$ cat src/rtl/alu_regfile_mc.sv
// Multi-cycle ALU over a small register file: IDLE/FETCH/EXEC/DONE sequencer,
// shift-add multiplier, direct load port and combinational read port.
module alu_regfile_mc #(
  parameter int WIDTH = 4,
  parameter int NREGS = 4,
  localparam int AW = $clog2(NREGS)
) (
  input  logic             clk,
  input  logic             reset,
  input  logic             start,
  input  logic [2:0]       ctrl,
  input  logic [AW-1:0]    src_a,
  input  logic [AW-1:0]    src_b,
  input  logic             use_imm,
  input  logic [WIDTH-1:0] imm,
  input  logic [AW-1:0]    dst,
  input  logic             wr_en,
  input  logic             ld_en,
  input  logic [AW-1:0]    ld_addr,
  input  logic [WIDTH-1:0] ld_data,
  input  logic [AW-1:0]    rd_addr,
  output logic [WIDTH-1:0] rd_data,
  output logic             busy,
  output logic             done,
  output logic [WIDTH-1:0] y,
  output logic             c,
  output logic             z
);

  localparam int CW = $clog2(WIDTH) + 1;
  localparam logic [CW-1:0] CNT_LAST = CW'(WIDTH - 1);
  localparam logic [CW-1:0] CNT_ONE  = CW'(1);

  localparam logic [1:0] S_IDLE  = 2'd0;
  localparam logic [1:0] S_FETCH = 2'd1;
  localparam logic [1:0] S_EXEC  = 2'd2;
  localparam logic [1:0] S_DONE  = 2'd3;

  localparam logic [2:0] OP_ADD = 3'b000;
  localparam logic [2:0] OP_SUB = 3'b001;
  localparam logic [2:0] OP_AND = 3'b010;
  localparam logic [2:0] OP_OR  = 3'b011;
  localparam logic [2:0] OP_XOR = 3'b100;
  localparam logic [2:0] OP_MUL = 3'b101;
  localparam logic [2:0] OP_SHL = 3'b110;
  localparam logic [2:0] OP_SHR = 3'b111;

  logic [WIDTH-1:0]   r_regs [NREGS];
  logic [1:0]         r_state;
  logic [1:0]         w_state_nxt;
  logic [2:0]         r_op;
  logic [WIDTH-1:0]   r_a;
  logic [WIDTH-1:0]   r_b;
  logic [AW-1:0]      r_dst;
  logic               r_wr_en;
  logic [2*WIDTH-1:0] r_acc;
  logic [2*WIDTH-1:0] r_mcand;
  logic [WIDTH-1:0]   r_mplier;
  logic [CW-1:0]      r_cnt;
  logic [2*WIDTH-1:0] w_acc_nxt;
  logic [WIDTH:0]     w_alu;
  logic               w_exec_last;
  logic [WIDTH-1:0]   w_opa;
  logic [WIDTH-1:0]   w_opb;
  logic               w_wb;
  logic [WIDTH-1:0]   r_y;
  logic               r_c;
  logic               r_z;
  logic               r_busy;
  logic               r_done;

  assign rd_data = r_regs[rd_addr];
  assign busy    = r_busy;
  assign done    = r_done;
  assign y       = r_y;
  assign c       = r_c;
  assign z       = r_z;

  // Operand selection and end-of-execution detection.
  always_comb begin
    w_opa       = r_regs[src_a];
    w_opb       = use_imm ? imm : r_regs[src_b];
    w_exec_last = (r_op != OP_MUL) || (r_cnt == CNT_LAST);
    w_wb        = (r_state == S_DONE) && r_wr_en;
  end

  // Next-state decode for the operation sequencer.
  always_comb begin
    w_state_nxt = S_IDLE;
    case (r_state)
      S_IDLE: begin
        if (start) begin
          w_state_nxt = S_FETCH;
        end else begin
          w_state_nxt = S_IDLE;
        end
      end
      S_FETCH: w_state_nxt = S_EXEC;
      S_EXEC: begin
        if (w_exec_last) begin
          w_state_nxt = S_DONE;
        end else begin
          w_state_nxt = S_EXEC;
        end
      end
      S_DONE:  w_state_nxt = S_IDLE;
      default: w_state_nxt = S_IDLE;
    endcase
  end

  // Result datapath; bit WIDTH of w_alu is the carry/borrow/overflow flag.
  always_comb begin
    w_acc_nxt = r_acc + (r_mplier[0] ? r_mcand : {(2*WIDTH){1'b0}});
    w_alu     = {(WIDTH+1){1'b0}};
    case (r_op)
      OP_ADD:  w_alu = {1'b0, r_a} + {1'b0, r_b};
      OP_SUB:  w_alu = {1'b0, r_a} - {1'b0, r_b};
      OP_AND:  w_alu = {1'b0, r_a & r_b};
      OP_OR:   w_alu = {1'b0, r_a | r_b};
      OP_XOR:  w_alu = {1'b0, r_a ^ r_b};
      OP_MUL:  w_alu = {|w_acc_nxt[2*WIDTH-1:WIDTH], w_acc_nxt[WIDTH-1:0]};
      OP_SHL:  w_alu = {r_a, 1'b0};
      OP_SHR:  w_alu = {r_a[0], 1'b0, r_a[WIDTH-1:1]};
      default: w_alu = {(WIDTH+1){1'b0}};
    endcase
  end

  // Sequencer state and registered status/result outputs.
  always_ff @(posedge clk) begin
    if (reset) begin
      r_state <= S_IDLE;
      r_busy  <= 1'b0;
      r_done  <= 1'b0;
      r_y     <= {WIDTH{1'b0}};
      r_c     <= 1'b0;
      r_z     <= 1'b0;
    end else begin
      r_state <= w_state_nxt;
      r_busy  <= (w_state_nxt != S_IDLE);
      r_done  <= (w_state_nxt == S_DONE);
      if ((r_state == S_EXEC) && w_exec_last) begin
        r_y <= w_alu[WIDTH-1:0];
        r_c <= w_alu[WIDTH];
        r_z <= (w_alu[WIDTH-1:0] == {WIDTH{1'b0}});
      end
    end
  end

  // Operand capture at the FETCH edge and one partial product per MUL cycle.
  always_ff @(posedge clk) begin
    if (reset) begin
      r_op     <= OP_ADD;
      r_a      <= {WIDTH{1'b0}};
      r_b      <= {WIDTH{1'b0}};
      r_dst    <= {AW{1'b0}};
      r_wr_en  <= 1'b0;
      r_acc    <= {(2*WIDTH){1'b0}};
      r_mcand  <= {(2*WIDTH){1'b0}};
      r_mplier <= {WIDTH{1'b0}};
      r_cnt    <= {CW{1'b0}};
    end else if (r_state == S_FETCH) begin
      r_op     <= ctrl;
      r_a      <= w_opa;
      r_b      <= w_opb;
      r_dst    <= dst;
      r_wr_en  <= wr_en;
      r_acc    <= {(2*WIDTH){1'b0}};
      r_mcand  <= {{WIDTH{1'b0}}, w_opa};
      r_mplier <= w_opb;
      r_cnt    <= {CW{1'b0}};
    end else if (r_state == S_EXEC) begin
      r_acc    <= w_acc_nxt;
      r_mcand  <= {r_mcand[2*WIDTH-2:0], 1'b0};
      r_mplier <= {1'b0, r_mplier[WIDTH-1:1]};
      r_cnt    <= r_cnt + CNT_ONE;
    end
  end

  // Register file: ALU writeback overrides a same-address direct load.
  always_ff @(posedge clk) begin
    for (int i = 0; i < NREGS; i++) begin
      if (reset) begin
        r_regs[i] <= {WIDTH{1'b0}};
      end else if (w_wb && (r_dst == AW'(i))) begin
        r_regs[i] <= r_y;
      end else if (ld_en && (ld_addr == AW'(i))) begin
        r_regs[i] <= ld_data;
      end
    end
  end

endmodule

$ cat config.mk
export PLATFORM = ihp-sg13g2
export DESIGN_NAME = alu_regfile_mc
export DESIGN_NICKNAME = d
export VERILOG_FILES = /design/src/rtl/alu_regfile_mc.sv
export SDC_FILE = /design/constraint.sdc
export NUM_CORES = 1
export LEC_CHECK = 0
export ABC_AREA = 1
export BUFFER_PORTS_ARGS = -buffer_cell sg13g2_buf_2
export CORE_UTILIZATION = 60
export DETAILED_ROUTE_END_ITERATION = 12
export GPL_ROUTABILITY_DRIVEN = 0
export PLACE_DENSITY = 0.81
export SLEW_MARGIN = 40
export SYNTH_ARGS = -nofsm -noshare
export SYNTH_HDL_FRONTEND = slang
export SYNTH_SLANG_ARGS = --single-unit
$ cat constraint.sdc
create_clock -name clk -period 2.6 [get_ports clk]
set_input_delay 0.52 -clock clk [delete_from_list [all_inputs] [get_ports clk]]
set_output_delay 0.52 -clock clk [all_outputs]
set_load 0.05 [all_outputs]
# After elaboration in Yosys (flattened, before gate mapping)
# Memories as Yosys holds them, arrays and structs flattened.
# Index checks and enable logic that the tools add are counted.
# Widths: inputs -> output; s select.
[word_totals]
output_inout_bits = 12
mem_count = 1
word_cells = 119
ff_bits = 47
inputBits = 27
ram_bits = 16
[classes]
n_reduce_logical = 20
eq_ne = 19
add_sub_neg = 4
muxes = 48
n_bitwise = 11
[mem_list]
columns = ["memory", "words", "word_bits", "read_ports", "rd_ports_with_merged_regs", "wr", "line", "text"]
rows = [
  ["r_regs", 4, 4, 3, 0, 4, "48", "logic [WIDTH-1:0] r_regs [NREGS];"],
]
[ops]
columns = ["cell", "n"]
rows = [
  ["$mux 4", 13],
  ["$pmux 5 s8", 1],
  ["$mux 1", 32],
  ["$eq 2x2->1 const B", 7],
  ["$eq 3x3->1 const B", 4],
  ["$logic_and 1x1->1", 10],
  ["$eq 3x2->1 const B", 3],
  ["$add 8x8->8", 1],
  ["$mux 8", 1],
  ["$or 1x1->1", 8],
  ["$pmux 2 s4", 1],
  ["$eq 2x1->1 const B", 3],
  ["$logic_not 2->1", 3],
  ["$add 4x4->5", 1],
  ["$sub 4x4->5", 1],
  ["$and 4x4->4", 1],
  ["$logic_not 4->1", 1],
  ["$or 4x4->4", 1],
  ["$reduce_bool 2->1", 2],
  ["$reduce_or 4->1", 1],
  ["$xor 4x4->4", 1],
  ["$add 3x1->3 const B", 1],
  ["$eq 3x1->1 const B", 1],
  ["$logic_not 3->1", 1],
  ["other kinds (3)", 3],
]

# Logic depth before layout (Yosys ltp)
# Gate-level depths: netlist of run 1.
[logic_depth]
word_depth = 8
ltp_mapped = 18
mapped_depth_nobuf = 17

# Worst setup path after synthesis of run 1
# OpenSTA, ideal clock, no wires.
[synth_path]
kind = "input port to output port"
from = "input rd_addr[0]"
to = "output rd_data[0]"
arrival_time_ns = 1.175
path_buffers = 1
setup_slack_ns = 0.905
cell_stages = 4
t_required_ns = 2.080
cell_sequence = "buf_1 > inv_1 > nand2_1 > a22oi_1"
[synth_via]
elab_chain_cells = 1
[synth_lines]
columns = ["element", "line", "text"]
rows = [
  ["from (decl)", "21", "input logic [AW-1:0] rd_addr,"],
  ["$mem_v2 4x4", "--", ""],
  ["to (decl)", "22", "output logic [WIDTH-1:0] rd_data,"],
]
# Every way passes these cells.

# Worst setup path in the final report of run 1
[layout_path]
from = "register r_mplier[0]"
to = "register r_c, in the netlist c"
[layout_via]
elab_chain_cells = 4
[layout_lines]
columns = ["element", "line", "text"]
rows = [
  ["from (decl)", "58", "logic [WIDTH-1:0] r_mplier;"],
  ["from (signal assigned)", "159", "r_mplier <= {WIDTH{1'b0}};"],
  ["from (signal assigned)", "169", "r_mplier <= w_opb;"],
  ["from (signal assigned)", "174", "r_mplier <= {1'b0, r_mplier[WIDTH-1:1]};"],
  ["$mux 8", "113", "w_acc_nxt = r_acc + (r_mplier[0] ? r_mcand : {(2*WIDTH){1'b0}});"],
  ["$add 8x8->8", "113", ""],
  ["$reduce_or 4->1", "121", "OP_MUL: w_alu = {|w_acc_nxt[2*WIDTH-1:WIDTH], w_acc_nxt[WIDTH-1:0]};"],
  ["$pmux 5 s8", "115", "case (r_op)"],
  ["to (signal assigned)", "143", "r_c <= w_alu[WIDTH];"],
  ["to (decl)", "67", "logic r_c;"],
]
# Every way passes these cells.
# A chain may end at the register's enable or synchronous reset.

==> run metrics, run 1 <==
final wirelength=13.4 mm; Longest Clk Path Bufs=2; initial antenna violation count=0; Synth area leaders=dfrbpq_1, nand2_1, o21ai_1; Worst-Skew Late Latency=0.33 ns; starting density of the core=63.4%; critical path's most frequent cell=nand2_1; CTS root buf=buf_4; post-layout worst setup margin=about 0.9 ns; post-synthesis sequential area ratio=44.8%; DIE WIDTH=142 µm; Compound-Gate Fraction of Synth Area=21.8%; Final Hold Fails=0; Required @ worst endpoint=2.81 ns; die height=roughly 140 µm; Max-Cap Viols=0; top post-synthesis cells by count=nand2_1, o21ai_1, dfrbpq_1; crit path DAT=approximately 1.9 ns; final worst path period share=roughly two thirds; Slew @ Worst Pin=0.401 ns; total number of vias=between 3,000 and 4,000; CTS tree=built; status=complete, but fails checks; pre-CTS setup slack=roughly 0.93 ns; H-tree levels=4; Hold WC Path Type=register to register; CP max stage delay=0.22 ns; number of synthesized register bits=63; Area Overhead vs Synth=16.7%; simple-gate area share of the yosys netlist=22.7%; Comb power frac=12.5%; top cell type's share of synthesized area=44.8%; failing checks=max-fanout violations; Core Box Area=0.0109 mm²; Hold WS=0.304 ns; Cell Rows=27; crit-path max FO=5; Clock Power Share=just under 30%; max-fanout violation count=1; PwrDens=308 mW/mm²; Slew headroom=84.0%; Leakage=215 nW; VDD IR max=4.46 mV; Post-CTS Setup Inserts=0; Post-CTS Hold Buffers=0; internal power=1.96 mW; Hold Crit Depth=2; GRT Util Overall=9.44%; Reg power frac=57.9%; syn avg cell area=13.6 µm²; Final setup viols=0; Final Critical Period=1.70 ns; Avg Vias per Cell=5.99; antenna diode count=0; ANT nets after route=0; initial DRC count=375; Final Max Slew Viols=0; Port Buffers=38; most frequent cell after synthesis=nand2_1; aggregate global routing overflow=0; post-synth cell types=29; Crit Path Category=register to register; Clock Skew=0.00479 ns; xor and xnor area share after synthesis=3.16%; first-pass GRT wire length=21.3 mm; Mapped Area=0.00689 mm²; RSZ-0062 raised after global routing=no; io pins=39; Post-Synthesis Cells=506; Tap Cells=0; main combinational cell family by area after synthesis=simple AND/OR/NAND/NOR gates; P_sw=just over 0.5 mW; final setup TNS=0 ns; Wirelength per Cell=21.5 µm; Worst R2R Path Depth=17; clock slew at reported path FFs=0.03 ns; Final Total Pwr=2.47 mW; Setup crit end kind=register; vias in the first global route=3,529; CP Cell Sequence=buf_1 -> nand3_1 -> o21ai_1 -> nand2_1 -> nand2_1 -> nand2_1 -> nand2_1 -> nand2_1 -> nand2_1 -> nand2_1 -> nand2_1 -> nand2_1 -> nand3_1 -> nand2_1 -> nand2_1 -> nand2_1 -> a21oi_1; multiplexer share of the synthesized area=0%; TritonCTS Buffers=17; DRC Markers=0; DR pass1 iterations=4; Fillers=528; largest net degree at the start of global routing=17; Final #Nets=about 650; HPWL after detailed placement=10.6 mm; switching power share of the total=20.7%; post-cts resize count=0; dominant cell type by area after synthesis=dfrbpq_1; Ys Warns=1; Fmax=588 MHz; critical path's slowest cell=dfrbpq_1; Clock Sinks=63; Main synth FF type=dfrbpq_1; total die area=0.0202 mm²; share of layout cells above drive strength 1=10.5%; critical path startpoint category=register
## cell families (layout without fill, tap and decap cells)
family,Yosys count,count (layout)
compound gates,158,158
xor+xnor,15,15
buf+inv,75,133
flops,63,63
other cells,1,63
simple gates,194,194
## routing by layer
layer	track usage (%)	share of wire, %	wire length [µm]
Metal2	24.5	51	6830
Metal3	14.4	43	5820
Metal4	0	5.9	793
Metal5	0	0.052	7
## worst paths after layout
kind                    start       end  slack, ns
setup / recovery  r_mplier[0]         c       0.90
hold / removal       r_cnt[2]  r_cnt[2]       0.30
setup reg to reg  r_mplier[0]         c       0.90
hold reg to reg      r_cnt[2]  r_cnt[2]       0.30
## placed cells by master, fill, tap and decap left out, drive strengths merged
cell    netlist  layout
a21oi        58      58
a221oi        3       3
a22oi        27      27
and2          3       3
buf          17      74
dfrbpq       63      63
inv          58      59
nand2        95      95
nand2b       10      10
nand3        20      20
nand3b        1       1
nand4         1       1
nor2         36      36
nor2b        11      11
nor3          9       9
nor4          8       8
o21ai        70      70
tiehi         1      63
xnor2        10      10
xor2          5       5
## sequential cells by signal (all words and copies together) (netlist names), 2 cells and up
name	flops
r_acc	8
r_b	4
r_a	4
r_mcand	8
r_dst	2
y	4
r_mplier	4
r_cnt	3
r_op	3
r_regs	16
r_state	2
## power groups by stage
stage,Clock [mW],Combinational [mW],Sequential [mW]
after floorplan,0,0.219,1.45
after global placement,0,0.295,1.45
after detailed placement,0,0.304,1.45
after CTS,0.748,0.306,1.43
after global routing,0.787,0.346,1.44
final,0.731,0.309,1.43
## worst max-delay path: cells and delay by family, from the launching register on
family	cells	cell delay, ns
flops	1	0.22
compound gates	2	0.25
buf+inv	1	0.14
simple gates	14	0.96
## cell type report
cell class	instances	area (µm²)	share of cell area, %
multi-input combinational	367	3290	40.9
sequential	63	3090	38.4
timing repair buffer	57	483	6.00
tie	63	457	5.69
clock buffer	17	392	4.87
inverter	58	330	4.11
clock inverter	1	5.44	0.0677
## through the flow
step	cell area, µm²	instances	util (%)
global route	8040	626	73.9
finish	8040	626	73.9
global placement	7640	608	70.3
detailed placement	7640	608	70.3
floorplan	7340	568	-
CTS	8040	626	73.9
Note: power is estimated with default switching activity, not from simulation.
==> run 2: changes to the inputs <==
ABC_AREA = 0   (was 1)
clock period = 1.6 ns   (was 2.6 ns; I/O delays follow)
==> run 2 against run 1 <==
  * The flow still finishes with violations (max-fanout violations)
  * Clock power grew 63%
  * Largest cell class unchanged
  * Highest routed layer is now Metal4
  * Cell count down 0.64%
  * Combinational power rose by 34%
  * Core utilization down 3.1 points
  * Critical endpoint is now z
  * Synthesized area increased by 12%
  * Power up 56%
  * Final area rose by 9.5%
  * Critical path depth decreased by 8
  * Register-to-register slack worse by 0.85 ns
  * Worst hold slack lost 0.14 ns
==> run metrics, run 2 <==
status=complete, but fails checks; failing checks=max-fanout violations; first-pass GRT wire length=23.2 mm; VDD IR max=8.17 mV; CTS tree=built; ANT nets after route=0; Final setup viols=0; Biggest register=r_regs; final worst path period share=97.1%; Hold Crit Depth=3; Worst R2R Path Depth=9; post-route cell area=0.00880 mm²; Max-Cap Viols=0; Crit Path Category=register to register; biggest regs=r_regs: 16 flops, r_acc: 8 flops, r_mcand: 8 flops; Area Overhead vs Synth=13.6%; max-fanout violation count=1; Port Buffers=38; die height=149 µm; initial DRC count=359; Clock Sinks=63; most frequent cells in the layout=tiehi, dfrbpq_1, nand2_1; DRC Markers=0; Largest register FFs=16; post-synthesis sequential area ratio=39.8%; Wirelength per Cell=23.3 µm; Ys Warns=1; top cell type's share of synthesized area=39.8%; post-synth cell types=36; Required @ worst endpoint=between 1.5 and 2 ns; H-tree levels=4; dominant cell type by area after synthesis=dfrbpq_1; total number of vias=roughly 3,800; largest net degree at the start of global routing=17; initial antenna violation count=0; Placed Instances=602; pre-CTS setup slack=0.0694 ns; Slew @ Worst Pin=around 0.43 ns; GRT Util Overall=a little under a tenth; top post-synthesis cells by count=dfrbpq_1, nand2_1, nor2_1; Post-CTS Hold Buffers=0; final std cells w/o fill=approximately 620; Placed Area=0.00837 mm²; Post-Synthesis Cells=around 500; CTS root buf=buf_4; critical path startpoint category=register; final wirelength=14.5 mm; starting density of the core=62.4%; total die area=0.0221 mm²; Leakage=266 nW; Main synth FF type=dfrbpq_1; crit-path max FO=7; Cell Rows=29; crit path DAT=1.76 ns; Final Max Slew Viols=0; Synth area leaders=dfrbpq_1, mux4_1, a21oi_1; number of synthesized register bits=63; Worst-Skew Late Latency=0.33 ns; Core Box Area=0.0124 mm²; Mapped Area=0.00775 mm²; TritonCTS Buffers=17; Final Critical Period=approximately 1.6 ns; clock slew at reported path FFs=0.03 ns; share of layout cells above drive strength 1=11.3%; Fmax=644 MHz; DR pass1 iterations=5; Final Hold Fails=0; Final #Nets=between 600 and 700; io pins=39; DIE WIDTH=about 150 µm; most frequent cell after synthesis=dfrbpq_1; Setup crit end kind=register; Clock Skew=a little under 0.007 ns; vias in the first global route=3,694; Hold WC Path Type=input port to register; Tap Cells=0; antenna diode count=0; HPWL after detailed placement=11.5 mm; post-layout worst setup margin=0.0470 ns; PwrDens=439 mW/mm²; final setup TNS=0 ns; aggregate global routing overflow=0; syn avg cell area=15.1 µm²; Avg Vias per Cell=6.15; Slew headroom=82.8%; final core utilization=between 70 and 80%; Longest Clk Path Bufs=2; most common cell after layout, fill and taps aside=tiehi
## run 2: cell count changes after synthesis, sizes merged, moves of 6 or more
cell and change:
mux4 +12, nor3 +11, a22oi -8, mux2 +17, inv -33, a21oi -13
xor2 +7, o21ai -29, buf +27, or2 +6, nor2 +14, nand2 -43
a21o +14
## run 2: power breakdown
part	total [mW]	internal [mW]	switching (mW)
clock	1.19	0.753	0.438
sequential	2.26	2.21	0.0476
combinational	0.414	0.164	0.250
## run 2: cells by family after synthesis
logic type	after synthesis	share of synthesized area, %
muxes	29	9.89
DFF	63	39.8
and+or+nand+nor	199	21.9
other	1	0.0937
AOI/OAI and AO/OA	126	16.4
buffers and inverters	69	7.05
xor gates and xnor gates	26	4.87
## run 2: path summary, 6_finish.rpt
path / startpoint / to / slack (ns)
worst max-delay path: r_op[0] / z / 0.05
worst min-delay path: dst[0] / r_dst[0] / 0.16
worst max register to register: r_op[0] / z / 0.05
worst min register to register: r_mcand[7] / r_mcand[7] / 0.30
## run 2: cell type report
| type | count | area [µm²] |
|---|---|---|
| clock buffer | 17 | 392 |
| fill | 606 | 3620 |
| sequential | 63 | 3090 |
| clock inverter | 1 | 5.44 |
| tie | 63 | 457 |
| timing repair buffer | 73 | 604 |
| inverter | 25 | 138 |
| multi-input combinational | 380 | 4120 |
## run 2: stage by stage
stage	power, mW	hold WS [ns]
after floorplan	2.57	0.286
after global placement	2.68	0.289
after detailed placement	2.68	0.294
after CTS	3.88	0.152
after global routing	4.00	0.139
final	3.87	0.161
## run 2: worst max-delay path, stage by stage (launching register included)
cell,delay (ns)
dfrbpq_1,0.22
buf_2,0.14
buf_1,0.13
o21ai_1,0.11
a21oi_1,0.09
a21o_1,0.12
a221oi_1,0.15
o21ai_1,0.16
nor4_2,0.18
a21o_1,0.13
## run 2: what timing repair did
action,CTS,global route
setup buffers,0,2
setup endpoints to repair,0,4
gates resized for setup,0,4
## run 2: metal layers
| metal | vias to the layer above | routed length (µm) | track usage [%] |
|---|---|---|---|
| Metal5 | - | 0 | 0 |
| Metal4 | 0 | 701 | 0 |
| Metal3 | 116 | 5810 | 13.2 |
| Metal2 | 1719 | 7990 | 25.0 |
| Metal1 | 1990 | - | - |
==> run 3: changes to the inputs <==
CAP_MARGIN = 25   (was unset)
CELL_PAD_IN_SITES_DETAIL_PLACEMENT = 1   (was unset)
CELL_PAD_IN_SITES_GLOBAL_PLACEMENT = 1   (was unset)
CORE_UTILIZATION = 48   (was 60)
CTS_CLUSTER_DIAMETER = 100   (was unset)
==> run 3 against run 2 <==
  * Combinational power grew 5%
  * Largest cell class unchanged
  * Worst setup slack better by 0.026 ns
  * The flow still finishes with violations (max-fanout violations)
  * Non-clock buffer count rose by 6
==> run metrics, run 3 (same netlist as run 2, synthesis figures left out) <==
total die area=roughly 0.026 mm²; Hold WS=0.167 ns; Leakage=406 nW; Max-Cap Viols=0; final worst path period share=95.4%; Fmax=around 650 MHz; WL Metal3=6.66 mm; WL Metal4=432 µm; Final Max Slew Viols=0; io pins=39; die height=162 µm; Reg power frac=roughly 58%; DR pass1 iterations=4; Worst R2R Path Depth=9; Cell Rows=33; Core Box Area=0.0158 mm²; Metal2 usage=25.6%; most common cell after layout, fill and taps aside=tiehi; crit-path max FO=6; Slew @ Worst Pin=about 0.46 ns; first-pass GRT wire length=27.3 mm; crit path DAT=1.74 ns; Hold EP=r_dst[0]; worst flop-to-flop path startpoint=r_a[1]; Metal2 WL=9.90 mm; Placed Area=approximately 0.0084 mm²; Avg Vias per Cell=6.25; largest net degree at the start of global routing=17; Final Hold Fails=0; CTS tree=built; CTS root buf=buf_4; critical path's most frequent cell=o21ai_1; Area Overhead vs Synth=14.1%; ANT nets after route=0; Required @ worst endpoint=1.81 ns; Setup crit end kind=register; status=complete, but fails checks; CP Cell Sequence=and2_1 -> a221oi_1 -> o21ai_1 -> buf_1 -> nand2_1 -> xnor2_1 -> o21ai_1 -> nor4_1 -> a21o_1; Worst Path Buf+Inv=1; HPWL after detailed placement=roughly 13 mm; Port Buffers=38; Final #Nets=roughly 660; Metal4 Track Usage GR=0%; final wirelength=17.0 mm; biggest regs=r_regs: 16 flops, r_acc: 8 flops, r_mcand: 8 flops; DRC Markers=0; Crit Path Category=register to register; PwrDens=442 mW/mm²; Final Critical Period=1.53 ns; H-tree levels=4; share of layout cells above drive strength 1=11.3%; critical path startpoint category=register; Wirelength per Cell=27.1 µm; Biggest register=r_regs; r2r setup slk=0.07 ns; antenna diode count=0; Hold Crit Depth=3; P_sw=between 0.7 and 0.8 mW; Clock Skew=approximately 0.0050 ns; Longest Clk Path Bufs=2; final core utilization=55.9%; initial DRC count=around 270; Tap Cells=0; Top delay family on crit path=compound AO/OA/AOI/OAI gates; Largest register FFs=16; initial antenna violation count=0; most frequent cells in the layout=tiehi, dfrbpq_1, nand2_1; Worst Hold Launch=dst[0]; starting density of the core=49.0%; aggregate global routing overflow=0; critical path's slowest cell=dfrbpq_1; Clock Sinks=between 60 and 70; Hold WC Path Type=input port to register; GR peak layer=Metal2; Worst-Skew Late Latency=0.33 ns; Comb power frac=11.1%; Slew headroom=81.5%; vias in the first global route=4,086; VDD IR max=between 10 and 15 mV; reg2reg end=z; Clock Power Share=31.1%; total number of vias=3,924; clock slew at reported path FFs=roughly 0.03 ns; GRT Util Overall=under 10%; TritonCTS Buffers=17; CP max stage delay=roughly 0.24 ns; max-fanout violation count=1; failing checks=max-fanout violations; DIE WIDTH=162 µm; Final setup viols=0; RSZ-0062 raised after global routing=yes; switching power share of the total=19.8%; routing usage on Metal3=12.5%; post-route cell area=0.00884 mm²; Post-CTS Hold Buffers=0; internal power=3.13 mW
-- run 3: cell count changes in the layout (fill, tap and decap cells not counted), sizes merged --
cell / change
buf: +6
-- run 3: how the worst max path moves through the flow --
stage / end / slack [ns] / start / cells after the start
2_1_floorplan: r_acc[7] / 0.18 / r_acc[0] / 8
6_report: z / 0.07 / r_a[1] / 9
4_1_cts: z / 0.05 / r_op[0] / 8
5_1_grt: z / -0.07 / r_b[1] / 8
3_5_place_dp: r_acc[7] / 0.08 / r_acc[1] / 8
3_3_place_gp: z / 0.15 / r_acc[0] / 8
-- run 3: metrics by stage --
| step | setup TNS [ns] | std cells | total power [mW] | worst slack [ns] |
|---|---|---|---|---|
| after floorplan | 0 | 575 | 2.57 | 0.184 |
| after global placement | 0 | 605 | 2.68 | 0.150 |
| after detailed placement | 0 | 605 | 2.70 | 0.0771 |
| after CTS | 0 | 623 | 3.91 | 0.0543 |
| after global routing | -0.0807 | 628 | 4.04 | -0.0712 |
| final | 0 | 628 | 3.91 | 0.0729 |
-- run 3: routing by layer --
layer / share of wire (%) / vias to the layer above
Metal1: - / 2004
Metal2: 58 / 1828
Metal3: 39 / 92
Metal4: 2.5 / 0
Metal5: 0 / -
-- run 3: power groups by stage --
stage               clock network [mW]  registers, mW  logic [mW]
floorplan                            0           2.28       0.284
global placement                     0           2.28       0.404
detailed placement                   0           2.28       0.418
CTS                               1.23           2.26       0.423
global route                      1.30           2.27       0.474
finish                            1.21           2.26       0.433
-- run 3: area by class of cell --
cell class / instances / area [µm²]
timing repair buffer: 79 / 646
inverter: 25 / 138
tie: 63 / 457
multi-input combinational: 380 / 4110
clock buffer: 17 / 392
clock inverter: 1 / 5.44
fill: 1116 / 6970
sequential: 63 / 3090
-- run 3: worst register-to-register path: stages, from the launching register on --
cell      delay (ns)
dfrbpq_1        0.24
and2_1          0.14
a221oi_1        0.08
o21ai_1         0.19
buf_1           0.12
nand2_1         0.06
xnor2_1         0.12
o21ai_1         0.11
nor4_1          0.19
a21o_1          0.15
-- run 3: timing repair --
action                                 in CTS  in global routing
endpoints found under the hold margin       0                  0
setup buffers                               0                  5
resized for setup                           0                  4
setup endpoints to repair                   0                  5
